$ cat config.mk
export PLATFORM = ihp-sg13g2
export DESIGN_NAME = memory_dumper
export DESIGN_NICKNAME = d
export VERILOG_FILES = /design/src/rtl/memory_dumper.sv
export SDC_FILE = /design/constraint.sdc
export NUM_CORES = 1
export LEC_CHECK = 0
export BUFFER_PORTS_ARGS = -buffer_cell sg13g2_buf_2
export CORE_UTILIZATION = 29
export DETAILED_ROUTE_END_ITERATION = 16
export SLEW_MARGIN = 15
export SYNTH_ARGS = -nofsm -noshare
export SYNTH_HDL_FRONTEND = slang
export SYNTH_SLANG_ARGS = --single-unit
export TNS_END_PERCENT = 20
$ cat constraint.sdc
create_clock -name clk -period 2.05 [get_ports clk]
set_input_delay 0.41 -clock clk [delete_from_list [all_inputs] [get_ports clk]]
set_output_delay 0.41 -clock clk [all_outputs]
set_load 0.02 [all_outputs]
$ cat src/rtl/memory_dumper.sv
// Streams a contiguous range of memory words out through the UART byte handshake,
// optionally preceded by a little-endian 32-bit word-count header.
//
// state   | meaning
// IDLE    | waiting for start; latches address and count
// HDR     | sending the 4 header bytes (latched word count)
// CHECK   | decides between another word and finishing
// REQ     | one-cycle memory read strobe
// WAIT    | waiting for the read response
// SEND    | sending the 4 bytes of the fetched word
// DONE    | one-cycle done pulse, then back to IDLE
module memory_dumper #(
    parameter int SEND_HEADER = 1,
    parameter int ADDR_STEP   = 1
) (
    input  logic        clk,
    input  logic        reset,
    input  logic        start,
    input  logic [31:0] start_addr,
    input  logic [31:0] word_count,
    output logic        busy,
    output logic        done,
    output logic [31:0] mem_out_addr,
    output logic        mem_out_valid,
    input  logic [31:0] mem_out_data,
    input  logic        mem_out_ready,
    output logic [7:0]  uart_in_data,
    output logic        uart_in_valid,
    input  logic        uart_in_ready
);

    localparam logic [31:0] STEP = 32'(ADDR_STEP);

    typedef enum logic [2:0] {
        S_IDLE,
        S_HDR,
        S_CHECK,
        S_REQ,
        S_WAIT,
        S_SEND,
        S_DONE
    } state_t;

    state_t      state;
    logic [31:0] addr;
    logic [31:0] remaining;
    logic [31:0] count_buf;
    logic [31:0] word_buf;
    logic [1:0]  byte_idx;

    function automatic logic [7:0] pick_byte(input logic [31:0] w, input logic [1:0] i);
        case (i)
            2'd0:    return w[7:0];
            2'd1:    return w[15:8];
            2'd2:    return w[23:16];
            default: return w[31:24];
        endcase
    endfunction

    always_ff @(posedge clk) begin
        if (reset) begin
            state         <= S_IDLE;
            addr          <= '0;
            remaining     <= '0;
            count_buf     <= '0;
            word_buf      <= '0;
            byte_idx      <= '0;
            busy          <= 1'b0;
            done          <= 1'b0;
            mem_out_addr  <= '0;
            mem_out_valid <= 1'b0;
            uart_in_data  <= '0;
            uart_in_valid <= 1'b0;
        end else begin
            done          <= 1'b0;
            mem_out_valid <= 1'b0;
            case (state)
                S_IDLE: begin
                    if (start) begin
                        addr      <= start_addr;
                        remaining <= word_count;
                        count_buf <= word_count;
                        byte_idx  <= '0;
                        busy      <= 1'b1;
                        if (SEND_HEADER != 0) begin
                            uart_in_valid <= 1'b1;
                            uart_in_data  <= word_count[7:0];
                            state         <= S_HDR;
                        end else begin
                            state <= S_CHECK;
                        end
                    end
                end
                // uart_in_valid is held high for the whole of HDR and SEND
                S_HDR: begin
                    if (uart_in_ready) begin
                        if (byte_idx == 2'd3) begin
                            uart_in_valid <= 1'b0;
                            state         <= S_CHECK;
                        end else begin
                            byte_idx     <= byte_idx + 2'd1;
                            uart_in_data <= pick_byte(count_buf, byte_idx + 2'd1);
                        end
                    end
                end
                S_CHECK: begin
                    if (remaining == 32'd0) begin
                        done  <= 1'b1;
                        state <= S_DONE;
                    end else begin
                        mem_out_valid <= 1'b1;
                        mem_out_addr  <= addr;
                        state         <= S_REQ;
                    end
                end
                S_REQ: begin
                    state <= S_WAIT;
                end
                S_WAIT: begin
                    if (mem_out_ready) begin
                        word_buf      <= mem_out_data;
                        byte_idx      <= '0;
                        uart_in_valid <= 1'b1;
                        uart_in_data  <= mem_out_data[7:0];
                        state         <= S_SEND;
                    end
                end
                S_SEND: begin
                    if (uart_in_ready) begin
                        if (byte_idx == 2'd3) begin
                            uart_in_valid <= 1'b0;
                            addr          <= addr + STEP;
                            remaining     <= remaining - 32'd1;
                            state         <= S_CHECK;
                        end else begin
                            byte_idx     <= byte_idx + 2'd1;
                            uart_in_data <= pick_byte(word_buf, byte_idx + 2'd1);
                        end
                    end
                end
                S_DONE: begin
                    busy  <= 1'b0;
                    state <= S_IDLE;
                end
                default: state <= S_IDLE;
            endcase
        end
    end

endmodule

==> impl_metrics.py, run 1 <==
metrics = {
    "status": {
        "status": "finished with violations",
        "violations": "fanout limit",
    },
    "sta": {
        "slew_viol_final": 0,
        "rsz0062_at_grt": "false",
        "holdWs_ns": 0.209,
        "clock.fmax_ghz": 0.548,
        "drv_fanout": 1,
        "fin_crit_sh": 0.890,
        "slew_headroom": 0.829,
        "hold_viol_final": 0,
        "tns_ns": 0,
        "worst_pin_slew_ns": 0.428,
        "fin_skew_ns": 0.00810,
        "layout_min_cycle_time_ns": 1.82,
        "setup_viol": 0,
    },
    "worst_hold_path": {
        "worstHoldPathCells": 3,
        "worstHoldEndpoint": "word_buf[14]",
        "hp-class": "input port to flip-flop",
        "min_from": "mem_out_data[14]",
    },
    "clock_network": {
        "cts_tree": "done",
        "clockRootBuffer": "buf_8",
        "cts_setup_buffers": 0,
        "h-tree-depth": 5,
        "clk_path_buf_depth": 3,
        "cts_repair_resize_count": 0,
        "clk_latency_ns": 0.38,
        "cts_buffers": 49,
        "cts.clk_slew.worst_paths_ns": 0.03,
        "ctsHoldBuffers": 0,
        "clock-sinks": 177,
    },
    "synthesis": {
        "synth.distinct_cells": 32,
        "yosysTopAreaCellShare": 0.468,
        "synth_ff_type": "dfrbpq_1",
        "syn_area_mm2": 0.0185,
        "syn_inst": 1187,
        "ys_seq_area_frac": 0.468,
        "synth_area_leaders": "dfrbpq_1, nand2_1, a21oi_1",
        "postSynthAreaPerCell_um2": 15.6,
        "yosys_warnings": 1,
        "synth_top_cell_by_area": "dfrbpq_1",
        "synth-seq-cells": 177,
    },
    "final_layout": {
        "drive_above_1_share": 0.131,
        "regArea_mm2": 0.00867,
        "mostFrequentLayoutCell": "nand2_1",
        "final_cell_mix": "nand2_1, dfrbpq_1, tiehi",
        "fin_cells": 1597,
        "nNetsFinal": 1685,
        "area_delta_synth_final_pct": 23.3,
        "multi_input_area_mm2": 0.00881,
        "design_area_mm2": 0.0228,
        "n_antenna_cell": 0,
        "nFillCells": 4099,
    },
    "floorplanning": {
        "dieHeight_um": 288,
        "io_pins": 145,
        "std_cell_rows": 66,
        "start_util": 0.295,
        "fp.dieW_um": 288,
        "dieArea_mm2": 0.0828,
        "taps": 0,
        "core_mm2": 0.0629,
    },
    "routing": {
        "ant_nets": 0,
        "routed_via_density": 5.97,
        "wl_per_cell_um": 28.0,
        "route.detailed.drc": 0,
        "first_pass_iters": 5,
        "drtIter0Drc": 543,
        "vias": 9536,
        "drt-total-wl_um": 44800,
    },
    "global_route": {
        "grt_max_degree": 17,
        "gr-total-overflow": 0,
        "track_usage": 0.0709,
        "grt_pass1_vias": 9916,
        "grt_pass1_wl_um": 68000,
        "antenna_found_initial": 0,
    },
    "critical_path": {
        "worstReg2RegStart": "remaining[7]",
        "start_kind": "flip-flop",
        "worst-setup-path-type": "flip-flop to flip-flop",
        "r2r_slack_ns": 0.23,
        "end_kind": "flip-flop",
        "worst-path-max-fanout": 8,
        "reg2reg_to": "mem_out_addr[20]",
        "arrival_ns": 2.08,
        "crit_required_ns": 2.31,
        "worst_r2r_path_depth": 6,
    },
    "power": {
        "p_int_mw": 7.45,
        "p_clk_frac": 0.385,
        "p_per_area_mw_per_mm2": 399,
        "vdd_ir_drop_max_v": 0.00512,
        "switching_share": 0.182,
        "power_frac_comb": 0.076,
        "p_sw_mw": 1.66,
        "p_leak_nw": 2590,
        "p_seq_frac": 0.540,
    },
    "place": {
        "gp_congestion": 0.497,
        "placed_cell_area_mm2": 0.0212,
        "dp_cells": 1533,
        "dpl.hpwl_um": 36000,
        "numPortBuffers": 144,
    },
    "job": {
        "cap_violations": 0,
    },
}
==> flip-flops by register name, summed over array words and instances, names as in the netlist <==
register	flops
addr	32
remaining	32
byte_idx	2
state	3
mem_out_addr	32
mem_out_valid	1
uart_in_data	8
word_buf	32
done	1
uart_in_valid	1
count_buf	32
busy	1
==> cells by family after synthesis <==
logic type,count (synthesis),synth area share
AND/OR/NAND/NOR,541,0.255
AO/OA/AOI/OAI,266,0.140
flip-flops,177,0.468
other,1,0.000392
multiplexers,70,0.0805
buffers and inverters,132,0.0554
==> synthesized netlist by cell type, types with 12 or more instances <==
cell and instances:
nor2b_1 66, inv_1 20, and2_1 25, o21ai_1 77
nor4_1 23, nor2_1 73, a21oi_1 136, nand2_1 186
buf_1 98, a221oi_1 14, nor3_1 32, nand4_1 23
nand3_1 47, dfrbpq_1 177, and3_1 12, a21o_1 20
nand2b_1 15, a22oi_1 18, mux2_1 59
==> worst max-delay path: stages (launching register included) <==
cell and delay (ns):
dfrbpq_1 0.23, nor4_2 0.28, and4_1 0.25, and4_1 0.28
a21oi_2 0.25, buf_1 0.24, mux2_1 0.18
==> how the worst max path moves through the flow <==
stage | from | end | slack [ns] | cells past startpoint
after floorplan | remaining[0] | mem_out_addr[27] | 0.58 | 9
after global placement | remaining[19] | mem_out_addr[17] | 0.30 | 6
after detailed placement | remaining[7] | mem_out_addr[20] | 0.24 | 6
after CTS | remaining[7] | mem_out_addr[20] | 0.23 | 6
after global routing | remaining[7] | mem_out_addr[20] | 0.12 | 6
final | remaining[7] | mem_out_addr[20] | 0.23 | 6
==> area by class of cell <==
cell class                      instances  share of cell area
Multi-Input combinational cell        877               0.386
Inverter                               20             0.00477
Clock inverter                         15             0.00358
Sequential cell                       177               0.380
Clock buffer                           49              0.0659
Tie cell                              177              0.0563
Timing Repair Buffer                  282               0.104
==> layer usage <==
layer   global-route usage  vias to the layer above  wire length (um)
Metal1                   -                     4927                 -
Metal2               0.164                     4389             22300
Metal3               0.121                      220             20800
Metal4             0.00290                        0              1650
Metal5                   0                        -                 0
==> power by group through the flow <==
stage,logic (mW),clock network (mW),registers [mW]
final,0.690,3.50,4.92
after global routing,0.763,3.70,4.93
after CTS,0.684,3.54,4.92
after detailed placement,0.680,0,4.96
after global placement,0.674,0,4.95
after floorplan,0.449,0,4.93
==> stage by stage <==
step | worst slack, ns | power (mW) | utilization
after floorplan | 0.577 | 5.38 | -
after global placement | 0.304 | 5.63 | 0.338
after detailed placement | 0.240 | 5.64 | 0.338
after CTS | 0.229 | 9.14 | 0.363
after global routing | 0.120 | 9.39 | 0.363
final | 0.226 | 9.11 | 0.363
Power figures use the tool's default switching activity.
==> run 2, diff against run 1 <==
Settings changed: BUFFER_PORTS_ARGS -buffer_cell sg13g2_buf_2 to -buffer_cell sg13g2_buf_4, REMOVE_ABC_BUFFERS set to 1.
==> impl_metrics.py, run 2 (synthesis gave the netlist of run 1 again) <==
metrics = {
    "sta": {
        "drv_fanout": 1,
        "holdWs_ns": 0.203,
        "fin_skew_ns": 0.0110,
        "clock.fmax_ghz": 0.543,
        "worst_pin_slew_ns": 0.462,
        "tns_ns": 0,
        "fin_crit_sh": 0.899,
        "layout_min_cycle_time_ns": 1.84,
        "hold_viol_final": 0,
        "setup_viol": 0,
        "slew_headroom": 0.816,
        "slew_viol_final": 0,
        "rsz0062_at_grt": "false",
        "setup_ws_ns": 0.207,
    },
    "place": {
        "gp_congestion": 0.483,
        "dpl.hpwl_um": 35300,
        "dpl_worst_slack_ns": 0.232,
        "dp_cells": 1536,
        "placed_cell_area_mm2": 0.0220,
        "numPortBuffers": 144,
    },
    "critical_path": {
        "cp_num_buf_inv": 1,
        "worst-path-max-fanout": 8,
        "crit_required_ns": 2.31,
        "slowest_delay_ns": 0.32,
        "worst-setup-path-type": "flip-flop to flip-flop",
        "crit_chain": "nor4_2 > and4_1 > and4_1 > a21oi_2 > buf_1 > mux2_1",
        "cp_common_cell": "and4_1",
        "arrival_ns": 2.10,
        "slowest_stage": "and4_1",
        "end_kind": "flip-flop",
        "cp_top_family": "simple AND/OR/NAND/NOR gates",
        "start_kind": "flip-flop",
        "r2r_slack_ns": 0.21,
    },
    "final_layout": {
        "nNetsFinal": 1688,
        "fin_cells": 1600,
        "fin_util": 0.375,
        "drive_above_1_share": 0.128,
        "design_area_mm2": 0.0236,
        "area_delta_synth_final_pct": 27.5,
        "nFillCells": 4006,
        "mostFrequentLayoutCell": "nand2_1",
        "n_antenna_cell": 0,
        "final_cell_mix": "nand2_1, dfrbpq_1, tiehi",
    },
    "clock_network": {
        "cts.clk_slew.worst_paths_ns": 0.03,
        "cts_tree": "done",
        "cts_buffers": 49,
        "clockRootBuffer": "buf_8",
        "cts_repair_resize_count": 0,
        "cts_setup_buffers": 0,
        "clk_path_buf_depth": 3,
        "ctsHoldBuffers": 0,
        "clock-sinks": 177,
        "clk_latency_ns": 0.38,
        "h-tree-depth": 5,
    },
    "routing": {
        "metal4_length_um": 1360,
        "first_pass_iters": 5,
        "vias": 9460,
        "wirelength_metal2_um": 23200,
        "route.detailed.drc": 0,
        "routed_via_density": 5.91,
        "wl_per_cell_um": 27.9,
        "wl_metal3_um": 20000,
        "drtIter0Drc": 577,
        "drt-total-wl_um": 44600,
        "ant_nets": 0,
    },
    "power": {
        "total_power_mw": 9.17,
        "vdd_ir_drop_max_v": 0.0195,
        "p_per_area_mw_per_mm2": 388,
        "p_leak_nw": 2580,
    },
    "floorplanning": {
        "dieArea_mm2": 0.0828,
        "core_mm2": 0.0629,
        "dieHeight_um": 288,
        "fp.dieW_um": 288,
        "std_cell_rows": 66,
        "taps": 0,
        "io_pins": 145,
        "start_util": 0.295,
    },
    "job": {
        "cap_violations": 0,
    },
    "global_route": {
        "gr-total-overflow": 0,
        "track_usage": 0.0700,
        "grt_pass1_wl_um": 67000,
        "grt_max_degree": 17,
        "grt_pass1_vias": 9594,
        "antenna_found_initial": 0,
    },
    "status": {
        "violations": "fanout limit",
        "status": "finished with violations",
    },
    "worst_hold_path": {
        "hp-class": "input port to flip-flop",
    },
}
run 2: final cells by class:
cell class,instances,area [um^2],area share
multi-input cells,877,8810,0.373
flip-flops and latches,177,8670,0.367
repair buffers,285,3140,0.133
clock buffers,49,1500,0.0637
tie cells,177,1280,0.0544
inverters,20,109,0.00461
clock inverters,15,81.6,0.00346
run 2: worst reg2reg max path: cells and delay by family (launching register included):
family          cells  stage delay (ns)
simple gates        3             0.84
mux                 1             0.18
buf+inv             1             0.23
flops               1             0.23
compound gates      1             0.25
run 2: layer usage:
metal,GRT usage,vias up,part of all wire
Metal1,-,4936,-
Metal2,0.170,4314,0.52
Metal3,0.113,208,0.45
Metal4,0.00192,2,0.030
Metal5,0,-,0.000067
run 2: worst paths after layout:
check,from,end,cells after the start
worst max-delay path,remaining[7],mem_out_addr[2],6
worst min-delay path,mem_out_data[24],word_buf[24],3
worst max register to register,remaining[7],mem_out_addr[2],6
worst min register to register,word_buf[19],word_buf[19],2
run 2: report_power, final:
part | internal, mW | switching, mW
registers | 4.84 | 0.0791
logic | 0.325 | 0.403
clock network | 2.34 | 1.18
total | 7.50 | 1.67
==> run 3, diff against run 2 <==
Clock period 2.05 ns to 1.5 ns, I/O delays scaled along.
==> impl_metrics.py, run 3 (synthesis gave the netlist of run 1 again) <==
metrics = {
    "global_route": {
        "gr-total-overflow": 0,
        "grt_pass1_wl_um": 69700,
        "grt_pass1_vias": 9985,
        "antenna_found_initial": 0,
        "grt_max_degree": 17,
        "track_usage": 0.0724,
    },
    "place": {
        "dp_cells": 1581,
        "dpl.hpwl_um": 36600,
        "dpl_worst_slack_ns": 0.0258,
        "placed_cell_area_mm2": 0.0226,
        "gp_congestion": 0.479,
        "numPortBuffers": 144,
    },
    "sta": {
        "clock.fmax_ghz": 0.701,
        "hold_viol_final": 0,
        "setup_ws_ns": 0.0737,
        "slew_headroom": 0.829,
        "fin_skew_ns": 0.00956,
        "layout_min_cycle_time_ns": 1.43,
        "drv_fanout": 1,
        "slew_viol_final": 0,
        "setup_viol": 0,
        "worst_pin_slew_ns": 0.428,
        "rsz0062_at_grt": "true",
        "fin_crit_sh": 0.951,
    },
    "worst_hold_path": {
        "hp-class": "input port to flip-flop",
    },
    "clock_network": {
        "h-tree-depth": 5,
        "clk_latency_ns": 0.38,
        "clk_path_buf_depth": 3,
        "clockRootBuffer": "buf_8",
        "clock-sinks": 177,
        "cts_buffers": 49,
        "cts.clk_slew.worst_paths_ns": 0.03,
        "ctsHoldBuffers": 0,
        "cts_tree": "done",
    },
    "power": {
        "p_seq_frac": 0.532,
        "p_clk_frac": 0.383,
        "p_sw_mw": 2.32,
        "power_frac_comb": 0.085,
        "switching_share": 0.184,
        "vdd_ir_drop_max_v": 0.0100,
        "p_leak_nw": 2540,
        "p_per_area_mw_per_mm2": 521,
        "p_int_mw": 10.3,
    },
    "final_layout": {
        "drive_above_1_share": 0.151,
        "area_delta_synth_final_pct": 30.7,
        "final_cell_mix": "nand2_1, dfrbpq_1, tiehi",
        "mostFrequentLayoutCell": "nand2_1",
        "design_area_mm2": 0.0242,
        "n_antenna_cell": 0,
        "fin_cells": 1646,
        "nNetsFinal": 1734,
    },
    "routing": {
        "metal4_length_um": 1670,
        "wl_per_cell_um": 27.9,
        "drtIter0Drc": 646,
        "wl_metal3_um": 20400,
        "vias": 9704,
        "route.detailed.drc": 0,
        "first_pass_iters": 4,
        "routed_via_density": 5.90,
        "wirelength_metal2_um": 23800,
        "drt-total-wl_um": 45900,
        "ant_nets": 0,
    },
    "floorplanning": {
        "core_mm2": 0.0629,
        "dieArea_mm2": 0.0828,
        "taps": 0,
        "std_cell_rows": 66,
        "start_util": 0.295,
        "dieHeight_um": 288,
        "io_pins": 145,
        "fp.dieW_um": 288,
    },
    "critical_path": {
        "worst-path-max-fanout": 8,
        "crit_required_ns": 1.75,
        "start_kind": "flip-flop",
        "arrival_ns": 1.68,
        "end_kind": "flip-flop",
        "worst-setup-path-type": "flip-flop to flip-flop",
    },
    "status": {
        "violations": "fanout limit",
        "status": "finished with violations",
    },
    "job": {
        "cap_violations": 0,
    },
}
## run 3: cell types whose count changed in the layout (fill, tap and decap cells not counted), sizes merged
| cell | previous run | this run |
|---|---|---|
| buf | 334 | 380 |
## run 3: path summary, 6_finish.rpt
| check | from | end | slack [ns] | cells past startpoint |
|---|---|---|---|---|
| setup / recovery | remaining[0] | mem_out_addr[18] | 0.07 | 7 |
| hold / removal | mem_out_data[24] | word_buf[24] | 0.09 | 3 |
| setup reg to reg | remaining[0] | mem_out_addr[18] | 0.07 | 7 |
| hold reg to reg | count_buf[7] | count_buf[7] | 0.30 | 2 |
## run 3: stage by stage
| step | setup TNS [ns] | hold WS (ns) | util | power (mW) |
|---|---|---|---|---|
| finish | 0 | 0.0903 | 0.385 | 12.6 |
| global route | -0.00394 | 0.0475 | 0.385 | 13.0 |
| CTS | 0 | 0.0722 | 0.384 | 12.7 |
| detailed placement | 0 | 0.291 | 0.359 | 7.82 |
| global placement | 0 | 0.286 | 0.359 | 7.80 |
| floorplan | -175.55 | 0.271 | - | 7.27 |
## run 3: layer usage
metal,track usage,vias to the layer above,share of wire
Metal3,0.116,243,0.44
Metal1,-,5027,-
Metal4,0.000881,0,0.036
Metal5,0,-,0
Metal2,0.179,4434,0.52
## run 3: power groups by stage
stage | clock [mW] | combinational (mW) | sequential (mW)
final | 4.83 | 1.07 | 6.71
after global routing | 5.12 | 1.18 | 6.72
after CTS | 4.89 | 1.06 | 6.70
after detailed placement | 0 | 1.06 | 6.76
after global placement | 0 | 1.04 | 6.76
after floorplan | 0 | 0.504 | 6.77
## run 3: area by class of cell
class	count	area (um^2)
Sequential cell	177	8670
Clock inverter	15	81.6
Tie cell	177	1280
Multi-Input combinational cell	877	8820
Fill cell	3988	38700
Inverter	20	109
Clock buffer	49	1500
Timing Repair Buffer	331	3720
## run 3: worst max-delay path: stages, from the launching register on
cell and delay [ns]:
dfrbpq_1 0.22, or4_1 0.29, nor4_2 0.14, and4_1 0.21, a21oi_2 0.08, buf_8 0.11
buf_4 0.11, mux2_1 0.14
## run 3: what timing repair did
action	4_1_cts	5_1_grt
endpoints found under the setup margin	0	50
resized for setup	0	9
setup buffers	0	1
